--- src/rtl/instr_prefetch_pkg.sv ---
// instr_prefetch_pkg: shared types and constants for the instruction prefetcher
package instr_prefetch_pkg;
  typedef enum logic [1:0] {IDLE, FETCH, FLUSH} prefetch_state_t;
  localparam logic [31:0] NOP = 32'h0000_0013;
endpackage

--- src/rtl/fetch_fifo.sv ---
// fetch_fifo: small synchronous FIFO with flush, used for instructions and PC tags
module fetch_fifo #(
  parameter int DEPTH = 2,
  parameter int WIDTH = 64
) (
  input  logic                         clk,
  input  logic                         rst_n,
  input  logic                         push,
  input  logic                         pop,
  input  logic                         flush,
  input  logic [WIDTH-1:0]             din,
  output logic [WIDTH-1:0]             dout,
  output logic                         full,
  output logic                         empty,
  output logic [$clog2(DEPTH+1)-1:0]   count
);
  localparam int AW = DEPTH > 1 ? $clog2(DEPTH) : 1;
  localparam int CW = $clog2(DEPTH + 1);
  logic [WIDTH-1:0] mem [DEPTH];
  logic [AW-1:0] wr_ptr, rd_ptr;
  logic do_push, do_pop;
  function automatic logic [AW-1:0] inc(input logic [AW-1:0] p);
    return p == AW'(DEPTH - 1) ? '0 : p + AW'(1);
  endfunction
  assign full = count == CW'(DEPTH);
  assign empty = count == '0;
  assign do_pop = pop && !empty;
  assign do_push = push && (!full || do_pop);
  assign dout = mem[rd_ptr];
  always_ff @(posedge clk) begin
    if (!rst_n || flush) begin
      wr_ptr <= '0;
      rd_ptr <= '0;
      count <= '0;
    end else begin
      if (do_push) wr_ptr <= inc(wr_ptr);
      if (do_pop) rd_ptr <= inc(rd_ptr);
      count <= count + CW'(do_push) - CW'(do_pop);
    end
  end
  always_ff @(posedge clk)
    if (rst_n && !flush && do_push) mem[wr_ptr] <= din;
endmodule

--- src/rtl/instr_prefetch.sv ---
// instr_prefetch: credit-limited instruction prefetcher with redirect flush
module instr_prefetch
  import instr_prefetch_pkg::*;
#(
  parameter int DEPTH = 2
) (
  input  logic        clk,
  input  logic        rst_n,
  input  logic [31:0] boot_addr,
  input  logic        redirect_valid,
  input  logic [31:0] redirect_addr,
  output logic        imem_req,
  output logic [31:0] imem_addr,
  input  logic        imem_gnt,
  input  logic        imem_rvalid,
  input  logic [31:0] imem_rdata,
  output logic        if_valid,
  input  logic        if_ready,
  output logic [31:0] if_instr,
  output logic [31:0] if_pc,
  output logic [31:0] if_pc_plus_4
);
  localparam int CW = $clog2(DEPTH + 1);
  prefetch_state_t state, state_next;
  logic [31:0] fetch_addr, tag_pc;
  logic [63:0] head;
  logic [CW-1:0] outstanding, outstanding_next, discard, fifo_count, tag_count;
  logic grant, rv, rv_live, fifo_full, fifo_empty, tag_full, tag_empty;
  assign grant = imem_req && imem_gnt;
  assign rv = imem_rvalid && outstanding != '0;
  // A response is only kept when no older-stream discards remain and no redirect lands this cycle
  assign rv_live = rv && discard == '0 && !redirect_valid;
  assign outstanding_next = outstanding + CW'(grant) - CW'(rv);
  always_ff @(posedge clk) begin
    if (!rst_n) state <= IDLE;
    else state <= state_next;
  end
  always_comb begin
    state_next = redirect_valid ? (outstanding_next != '0 ? FLUSH : FETCH) :
                 state == IDLE ? FETCH :
                 (state == FLUSH && rv && discard == CW'(1)) ? FETCH : state;
  end
  always_comb begin
    imem_req = state == FETCH && ({1'b0, outstanding} + {1'b0, fifo_count} < (CW+1)'(DEPTH));
  end
  always_ff @(posedge clk) begin
    if (!rst_n) begin
      fetch_addr <= '0;
      outstanding <= '0;
      discard <= '0;
    end else begin
      outstanding <= outstanding_next;
      if (redirect_valid) begin
        fetch_addr <= redirect_addr & 32'hFFFF_FFFC;
        discard <= outstanding_next;
      end else begin
        if (state == IDLE) fetch_addr <= boot_addr & 32'hFFFF_FFFC;
        else if (grant) fetch_addr <= fetch_addr + 32'd4;
        if (rv && discard != '0) discard <= discard - CW'(1);
      end
    end
  end
  assign imem_addr = fetch_addr;
  fetch_fifo #(.DEPTH(DEPTH), .WIDTH(64)) u_fifo (
    .clk(clk), .rst_n(rst_n),
    .push(rv_live), .pop(if_valid && if_ready), .flush(redirect_valid),
    .din({imem_rdata, tag_pc}), .dout(head),
    .full(fifo_full), .empty(fifo_empty), .count(fifo_count)
  );
  fetch_fifo #(.DEPTH(DEPTH), .WIDTH(32)) u_tags (
    .clk(clk), .rst_n(rst_n),
    .push(grant), .pop(rv_live), .flush(redirect_valid),
    .din(fetch_addr), .dout(tag_pc),
    .full(tag_full), .empty(tag_empty), .count(tag_count)
  );
  assign if_valid = !fifo_empty;
  assign if_instr = if_valid ? head[63:32] : NOP;
  assign if_pc = if_valid ? head[31:0] : '0;
  assign if_pc_plus_4 = if_valid ? head[31:0] + 32'd4 : '0;
  a_no_overflow: assert property (@(posedge clk) disable iff (!rst_n) !(rv_live && fifo_full));
  a_tag_present: assert property (@(posedge clk) disable iff (!rst_n) !(rv_live && tag_empty));
  a_tag_room:    assert property (@(posedge clk) disable iff (!rst_n) !(grant && tag_full && !redirect_valid));
  a_tag_track:   assert property (@(posedge clk) disable iff (!rst_n) state != FETCH || tag_count == outstanding);
endmodule

--- config.mk ---
export PLATFORM = ihp-sg13g2
export DESIGN_NAME = instr_prefetch
export DESIGN_NICKNAME = d
export VERILOG_FILES = /design/src/rtl/instr_prefetch_pkg.sv /design/src/rtl/fetch_fifo.sv /design/src/rtl/instr_prefetch.sv
export SDC_FILE = /design/constraint.sdc
export NUM_CORES = 1
export LEC_CHECK = 0
export BUFFER_PORTS_ARGS = -buffer_cell sg13g2_buf_4
export CAP_MARGIN = 15
export CORE_ASPECT_RATIO = 0.7
export CORE_MARGIN = 20
export CORE_UTILIZATION = 60
export DETAILED_ROUTE_END_ITERATION = 8
export MAX_ROUTING_LAYER = Metal4
export PLACE_DENSITY_LB_ADDON = 0.1
export SYNTH_ARGS = -nofsm -noshare
export SYNTH_HDL_FRONTEND = slang
export SYNTH_SLANG_ARGS = --single-unit
--- constraint.sdc ---
create_clock -name clk -period 2.85 [get_ports clk]
set_clock_uncertainty 0.05 [all_clocks]
set_input_delay 0.4275 -clock clk [delete_from_list [all_inputs] [get_ports clk]]
set_output_delay 0.4275 -clock clk [all_outputs]
set_load 0.02 [all_outputs]
==> results of run 1 <==
==> sequential cells by signal, summed over array words and instances (netlist names), 2 cells and up, named ones only <==
| name | count |
|---|---|
| u_fifo.mem | 124 |
| u_tags.mem | 60 |
| imem_addr | 30 |
| discard | 2 |
| outstanding | 2 |
| state | 2 |
| u_fifo.count | 2 |
| u_tags.count | 2 |
==> cells in the final DEF, fill, tap and decap left out, types with 24 or more instances in the layout <==
cell type  instances
and2_1            27
nor2b_1           33
inv_1             26
tiehi            230
o21ai_1           57
buf_1            110
nor2_1            67
a21oi_1           95
buf_4            225
nand4_1           26
nor3_1            24
nand2b_1          50
nand3_1           34
nand2_1           79
mux2_1           247
dfrbpq_1         230
buf_16            32
==> stage by stage <==
| stage | hold slack [ps] | total power, W | setup WS (ps) | util | std cells |
|---|---|---|---|---|---|
| floorplan | 247 | 0.00532 | 1010 | - | 1467 |
| global placement | 258 | 0.00553 | 465 | 0.741 | 1682 |
| detailed placement | 259 | 0.00556 | 430 | 0.741 | 1682 |
| CTS | 240 | 0.00836 | 105 | 0.786 | 1724 |
| global route | 250 | 0.00857 | 45.0 | 0.787 | 1728 |
| finish | 264 | 0.00834 | 298 | 0.787 | 1728 |
==> critical path, cell delays in order, from the launching register on <==
cell      delay (ps)
dfrbpq_1         270
buf_1            160
buf_1            150
buf_1            180
buf_1            190
and3_1           150
a21o_1            90
nand3_1          100
or4_1            180
a221oi_1         160
buf_4            150
==> what timing repair did <==
item / 4_1_cts / 5_1_grt
resized for setup: 0 / 0
endpoints found under the setup margin: 0 / 8
endpoints found under the hold margin: 0 / 0
setup buffers: 0 / 4
==> kinds of logic after synthesis <==
group | share of synthesized area
simple gates | 0.160
mux | 0.197
flops | 0.490
compound gates | 0.0801
buf+inv | 0.0624
xor+xnor | 0.00947
other cells | 0.000631
==> final timing paths <==
| check | end | slack (ps) | depth (start not counted) |
|---|---|---|---|
| setup / recovery | if_pc_plus_4[30] | 300 | 10 |
| hold / removal | u_fifo.mem[0][26] | 260 | 1 |
| setup reg to reg | u_fifo.mem[1][58] | 800 | 8 |
| hold reg to reg | u_fifo.mem[0][26] | 260 | 1 |
==> power by group through the flow <==
| stage | registers [W] | clock network, W | logic (W) |
|---|---|---|---|
| after global routing | 0.00487 | 0.00294 | 0.000754 |
| after floorplan | 0.00485 | 0 | 0.000476 |
| after detailed placement | 0.00489 | 0 | 0.000673 |
| after global placement | 0.00488 | 0 | 0.000652 |
| after CTS | 0.00485 | 0.00283 | 0.000680 |
| final | 0.00485 | 0.00280 | 0.000687 |
==> final cells by class <==
class,count,share of cell area
Sequential cell,230,0.386
Multi-Input combinational cell,852,0.352
Timing Repair Buffer,341,0.141
Tie cell,236,0.0586
Clock buffer,41,0.0569
Inverter,27,0.00522
Clock inverter,1,0.000248
==> routing by layer <==
layer / routed length [um] / GRT usage / vias up
Metal5: 0 / - / -
Metal4: 1130 / 0.00132 / 0
Metal3: 20000 / 0.170 / 221
Metal2: 26200 / 0.281 / 4515
Metal1: - / - / 5242
==> results.txt, run 1 <==
Core Rows - 42
Sink Count - 230
Nets - 1828
first-pass GRT wire length - 74200 um
DR pass1 iterations - 4
status - completed
final setup fails - 0
hold buffers post-CTS - 0
CP Max Fanout - 8
critical path class - register to primary output
fill cell count - 1461
max-fanout violation count - 0
Pins Over Slew Limit - 0
all-layer global routing usage - 0.153
FF+latch count, synth - 230
die span in y - 204 um
die area - 0.0558 mm2
TNS Setup - 0 ps
clk buf depth - 3
Starting DRT DRC Count - 559
Final HPWL DP - 37600 um
clock root cell - buf_8
largest net degree at the start of global routing - 9
drc violations - 0
grt total ovfl - 0
Synth Cell Area - 0.0230 mm2
Routed WL per cell - 27.4 um
Synthesis Warnings - 1
Min-Delay Startpoint - u_fifo.mem[0][26]
global placement routability congestion - 0.711
Final Critical Period - 2550 ps
Syn-to-layout area delta - 27.0%
antenna-violating nets left - 0
leakage power - 714 nW
Worst-path clk slew - 20 ps
DRT Wirelength - 47300 um
Initial Utilization - 0.620
Worst Setup Start Kind - register
RSZ-0062 raised after global routing - no
Tap Cells - 0
post-synth top area cell - dfrbpq_1
Post-DP Area - 0.0275 mm2
Flop pwr share - 0.582
Cell variety after synth - 39
layout cell share with drive strength beyond 1 - 0.166
Switch Pwr - 0.00140 W
PortBufs - 221
synth top area cells - dfrbpq_1, mux2_1, a21oi_1, nand2_1, o21ai_1
Internal - 0.00694 W
critical path data arrival time - 2070 ps
FF-to-FF Start - outstanding[0]
Logic pwr share - 0.082
top cell type's share of synthesized area - 0.490
part of the cycle the worst path needs - 0.896
measured slew at the worst slew-check pin - 495 ps
total CTS buffers - 38
antenna fix cells - 0
maxcap violations - 0
Worst-Skew Late Latency - 290 ps
fmax - 392 MHz
Die Wd - 274 um
storage element area - 0.0113 mm2
H-tree Lvls - 3
Critical Path Sink Type - primary output
clock network power share - 0.336
TritonCTS clock tree - built
Peak VDD IR - 4.32 mV
Sw Ratio - 0.168
initial antenna violation count - 0
post-synthesis average cell area - 18.7 um2
Core Area - 0.0371 mm2
top post-synthesis cells by count - mux2_1, dfrbpq_1, a21oi_1, nand2_1, buf_1
Slew HR - 0.803
CP Data Required Time - 2370 ps
post-route cell area - 0.0292 mm2
Via-to-Cell Ratio - 5.77
Hold/Removal Path Class - register to register
vias in the first global route - 10.6k
via count - 9978
Seq/Total Area, Yosys - 0.490
Multi-input gate area - 0.0103 mm2
pwr dens - 286 mW/mm2
I/O pins - 232
ys flop type - dfrbpq_1
most frequent cell after synthesis - mux2_1
Post-Synthesis Cells - 1233
final hold violations - 0
Power figures use the tool's default switching activity.
==> run 2: changes to the inputs <==
Settings changed: CORE_UTILIZATION 60 to 30.
==> run 2 against run 1 <==
Effect of this change: critical path depth shrank 1; clock power increased by 12%; first-iteration DRC count is 40% lower; sequential power is essentially flat; cell area rose by 0.79%; non-clock buffer count increased by 2; fmax is 0.56% lower; routed wire length rose by 10%.
==> results.txt, run 2 (synthesized netlist as in run 1, its figures left out) <==
initial antenna violation count - 0 (unchanged)
status - completed
grt total ovfl - 0 (unchanged)
Critical Path Sink Type - primary output
DRT Metal2 WL - 29800 um (+14%)
Core Rows - 60 (+43%)
Reg2Reg Depth - 8 (unchanged)
Nets - 1830 (+0.11%)
layout cell share with drive strength beyond 1 - 0.169 (+0.00328)
vias in the first global route - 10.6k (-0.15%)
delay-heaviest family, CP - buffers and inverters
die span in y - 272 um (+33%)
first-pass GRT wire length - 78400 um (+5.7%)
part of the cycle the worst path needs - 0.901 (+0.00507)
final worst setup slack - 283 ps (-14.4 ps)
clk buf depth - 3 (unchanged)
Metal3 wire length - 21800 um (+9.3%)
Starting DRT DRC Count - 333 (-40%)
global placement routability congestion - 0.597 (-16%)
Pins Over Slew Limit - 0 (unchanged)
slowest stage delay, CP - 290 ps (+20 ps)
final setup fails - 0 (unchanged)
maxcap violations - 0 (unchanged)
max reg flops - 124 (unchanged)
via count - 9665 (-3.1%)
CP Max Fanout - 8 (unchanged)
Die Wd - 371 um (+35%)
R2R Path End - u_fifo.mem[1][44]
die area - 0.101 mm2 (+80%)
fmax - 390 MHz (-0.56%)
FF-to-FF Start - outstanding[0]
dpl ws - 355 ps (-75.1 ps)
largest net degree at the start of global routing - 9 (unchanged)
Worst Setup Start Kind - register
Final Critical Period - 2570 ps (+14.4 ps)
reg2reg setup slack - 810 ps (about the same)
Sink Count - 230 (unchanged)
Hold Path Depth - 1 (unchanged)
Crit path depth - 9 (-1)
all-layer global routing usage - 0.0933 (-0.0593)
Worst-Skew Late Latency - 260 ps (-30 ps)
cell repeated most along the worst path - buf_1
critical path data arrival time - 2090 ps (+20 ps)
Via-to-Cell Ratio - 5.59 (-3.2%)
Core Area - 0.0750 mm2 (+100%)
CP Data Required Time - 2370 ps (about the same)
Worst-path clk slew - 30 ps (about the same)
Hold/Removal Path Class - register to register
most frequent cells in the layout - mux2_1, dfrbpq_1, tiehi
final hold violations - 0 (unchanged)
Slew HR - 0.794 (-0.00910)
total CTS buffers - 38 (unchanged)
Metal4 WL - 385 um (-66%)
antenna-violating nets left - 0 (unchanged)
most common cell after layout, fill and taps aside - mux2_1
Biggest register - u_fifo.mem
H-tree Lvls - 3 (unchanged)
RSZ-0062 raised after global routing - no
I/O pins - 232 (unchanged)
Post-DP Area - 0.0275 mm2 (+0.20%)
TNS Setup - 0 ps (unchanged)
Peak VDD IR - 3.45 mV (-20%)
Critical path buffers and inverters - 4 (-1)
Routed WL per cell - 30.1 um (+9.9%)
CP cell instances - buf_1 -> buf_1 -> nand4_1 -> o21ai_1 -> buf_1 -> and4_1 -> nand4_1 -> mux2_1 -> buf_4
leakage power - 3020 nW (+320%)
post-route cell area - 0.0294 mm2 (+0.79%)
fill cell count - 4683 (+220%)
max-fanout violation count - 0 (unchanged)
TritonCTS clock tree - built
pwr dens - 294 mW/mm2 (+3.1%)
critical path class - register to primary output
measured slew at the worst slew-check pin - 517 ps (+22.8 ps)
clock root cell - buf_16
slowest stage cell, crit path - and4_1
Syn-to-layout area delta - 28.1%
drc violations - 0 (unchanged)
hold endpoint - u_tags.mem[1][18]
Initial Utilization - 0.307 (-0.313)
Tap Cells - 0 (unchanged)
Final HPWL DP - 41500 um (+10%)
PortBufs - 221 (unchanged)
hold buffers post-CTS - 0 (unchanged)
Min-Delay Startpoint - u_tags.mem[1][18]
antenna fix cells - 0 (unchanged)
DRT Wirelength - 52000 um (+10%)
DR pass1 iterations - 4 (unchanged)
-- run 2: where the power goes --
part | internal [W] | switching (W) | total (W)
Clock | 0.00209 | 0.00104 | 0.00313
Sequential | 0.00473 | 0.000123 | 0.00485
Combinational | 0.000356 | 0.000327 | 0.000683
-- run 2: timing repair --
| item | in CTS | in global routing |
|---|---|---|
| gates resized for setup | 0 | 1 |
| setup buffers | 0 | 2 |
| endpoints found under the setup margin | 0 | 10 |
-- run 2: worst max path at each step --
stage | startpoint | end | slack, ps
CTS | register | if_pc_plus_4[27] | 30
detailed placement | register | if_pc_plus_4[27] | 350
floorplan | register | if_pc_plus_4[27] | 1010
global placement | register | if_pc_plus_4[27] | 340
finish | register | if_pc_plus_4[18] | 280
global route | register | if_pc_plus_4[13] | 30
-- run 2: layout make-up --
cell class,instances,area [um2],share of cell area
clock buffers,41,1860,0.0632
clock inverters,1,7.26,0.000246
inverters,27,152,0.00518
multi-input cells,852,10300,0.349
flip-flops and latches,230,11300,0.383
tie cells,236,1710,0.0582
repair buffers,343,4170,0.142
-- run 2: per-layer routing --
layer / up-vias / share of wire / track usage
Metal1: 5255 / - / -
Metal2: 4342 / 0.57 / 0.171
Metal3: 68 / 0.42 / 0.106
Metal4: 0 / 0.0074 / 0
Metal5: - / 0 / -
-- run 2: stage by stage --
stage | utilization | hold WS [ps] | power, W | instances
finish | 0.393 | 263 | 0.00867 | 1730
global route | 0.393 | 247 | 0.00897 | 1730
CTS | 0.392 | 247 | 0.00875 | 1728
detailed placement | 0.367 | 259 | 0.00558 | 1686
global placement | 0.367 | 258 | 0.00557 | 1686
floorplan | - | 247 | 0.00532 | 1467
==> run 3: changes to the inputs <==
Settings changed: CTS_CLUSTER_SIZE from default to 7, PLACE_DENSITY_LB_ADDON 0.1 to 0.2.
Clock period 2.85 ns to 2.2 ns, I/O delays scaled along.
==> run 3 against run 2 <==
Effect of this change: utilization grew 1.4 points; global-route usage is essentially flat; routed wire length rose by 0.46%; cell count up 3.2%; sequential share of layout area fell by 1.3 points; critical path depth is 1 higher; die area is the same; cell area is 3.5% higher.
==> results.txt, run 3 (synthesized netlist as in run 1, its figures left out) <==
Critical Path Sink Type - primary output
critical path data arrival time - 1770 ps (-320 ps)
Final HPWL DP - 41800 um (+0.92%)
max-fanout violation count - 0 (unchanged)
I/O pins - 232 (unchanged)
non-filler instance count after layout - 1785 (+3.2%)
largest net degree at the start of global routing - 9 (unchanged)
dpl ws - 48.5 ps (-306 ps)
reg2reg setup slack - 330 ps (-480 ps)
Die Wd - 371 um (unchanged)
initial antenna violation count - 0 (unchanged)
FF-to-FF Start - imem_addr[3]
Worst-path clk slew - 20 ps (about the same)
fin util - 0.407 (+0.0139)
Sink Count - 230 (unchanged)
antenna fix cells - 0 (unchanged)
final hold violations - 0 (unchanged)
Routed WL per cell - 29.3 um (-2.6%)
Initial Utilization - 0.307 (unchanged)
Worst Setup Start Kind - register
maxcap violations - 0 (unchanged)
Worst-Skew Late Latency - 270 ps (about the same)
TritonCTS clock tree - built
layout cell share with drive strength beyond 1 - 0.188 (+0.0189)
Pins Over Slew Limit - 0 (unchanged)
PortBufs - 221 (unchanged)
Hold Path Depth - 3 (+2)
clock root cell - buf_16
pwr dens - 388 mW/mm2 (+32%)
leakage power - 2990 nW (-1.1%)
H-tree Lvls - 3 (unchanged)
max reg flops - 124 (unchanged)
drc violations - 0 (unchanged)
clk buf depth - 3 (unchanged)
via count - 10.0k (+3.5%)
hold endpoint - imem_addr[11]
CP Data Required Time - 1820 ps (-550 ps)
Final Critical Period - 2150 ps
Slew HR - 0.847 (+0.0534)
Hold/Removal Path Class - primary input to register
Nets - 1881 (+2.8%)
part of the cycle the worst path needs - 0.979
all-layer global routing usage - 0.0931 (-0.000169)
final worst setup slack - 47.0 ps (-236 ps)
status - completed
fill cell count - 4587 (-2.0%)
total CTS buffers - 42 (+11%)
R2R Path End - imem_addr[22]
die span in y - 272 um (unchanged)
Biggest register - u_fifo.mem
vias in the first global route - 10.8k (+2.7%)
Tap Cells - 0 (unchanged)
first-pass GRT wire length - 79500 um (+1.4%)
measured slew at the worst slew-check pin - 384 ps (-134 ps)
Min-Delay Startpoint - redirect_addr[11]
die area - 0.101 mm2 (unchanged)
DRT Wirelength - 52300 um (+0.46%)
Reg2Reg Depth - 6 (-2)
TNS Setup - 0 ps (unchanged)
critical path class - register to primary output
antenna-violating nets left - 0 (unchanged)
fmax - 464 MHz
Core Area - 0.0750 mm2 (unchanged)
Via-to-Cell Ratio - 5.60 (+0.29%)
final setup fails - 0 (unchanged)
Syn-to-layout area delta - 32.6%
DR pass1 iterations - 5 (+1)
grt total ovfl - 0 (unchanged)
CP Max Fanout - 8 (unchanged)
most common cell after layout, fill and taps aside - mux2_1
most frequent cells in the layout - mux2_1, tiehi, dfrbpq_1
RSZ-0062 raised after global routing - yes
placed cells - 1705 (+1.1%)
Peak VDD IR - 9.97 mV (+190%)
global placement routability congestion - 0.586 (-1.7%)
Starting DRT DRC Count - 402 (+21%)
Core Rows - 60 (unchanged)
hold buffers post-CTS - 0 (unchanged)
run 3: power by group:
group          total, W  switching, W  internal (W)
combinational  0.000912      0.000445      0.000467
clock           0.00465       0.00142       0.00323
sequential      0.00628      0.000150       0.00613
run 3: worst max-delay path by stage:
stage | from | endpoint | slack (ps) | depth (start not counted)
after floorplan | register | if_pc_plus_4[27] | 460 | 10
after global placement | register | if_pc_plus_4[25] | 50 | 9
after detailed placement | register | if_pc_plus_4[30] | 50 | 9
after CTS | register | if_pc_plus_4[30] | -2 | 9
after global routing | register | if_pc_plus_4[25] | -150 | 10
final | register | if_pc_plus_4[29] | 50 | 10
run 3: per-layer routing:
| layer | vias up | track usage | routed length (um) |
|---|---|---|---|
| Metal4 | 0 | 0.000637 | 515 |
| Metal2 | 4522 | 0.177 | 31300 |
| Metal3 | 105 | 0.0995 | 20500 |
| Metal1 | 5374 | - | - |
| Metal5 | - | - | 0 |
run 3: area by class of cell:
cell class                 instances  area, um2  share of cell area
clock buffer                      49       2220              0.0729
timing repair buffer             390       4790               0.157
multi-input combinational        852      10300               0.339
sequential                       230      11300               0.370
clock inverter                     1       5.44            0.000179
tie                              236       1710              0.0562
inverter                          27        152             0.00500
run 3: metrics by stage:
step           cell area, um2  total power, W  hold slack [ps]
5_1_grt                 30500          0.0122              140
3_3_place_gp            27700         0.00722              259
6_report                30500          0.0118              190
3_5_place_dp            27700         0.00724              258
2_1_floorplan           24700         0.00690              247
4_1_cts                 30200          0.0119              139
run 3: worst max-delay path, stage by stage, from the launching register on:
cell and delay (ps):
dfrbpq_2 220, buf_8 100, buf_2 80, mux2_1 150
and2_2 110, nand3_1 90, buf_4 120, buf_8 90
or4_1 210, a221oi_1 160, buf_4 160
run 3: what timing repair did:
item / in CTS / in global routing
setup endpoints to repair: 19 / 21
gates resized for setup: 19 / 30
setup buffers: 15 / 16
pin swaps: 11 / 19
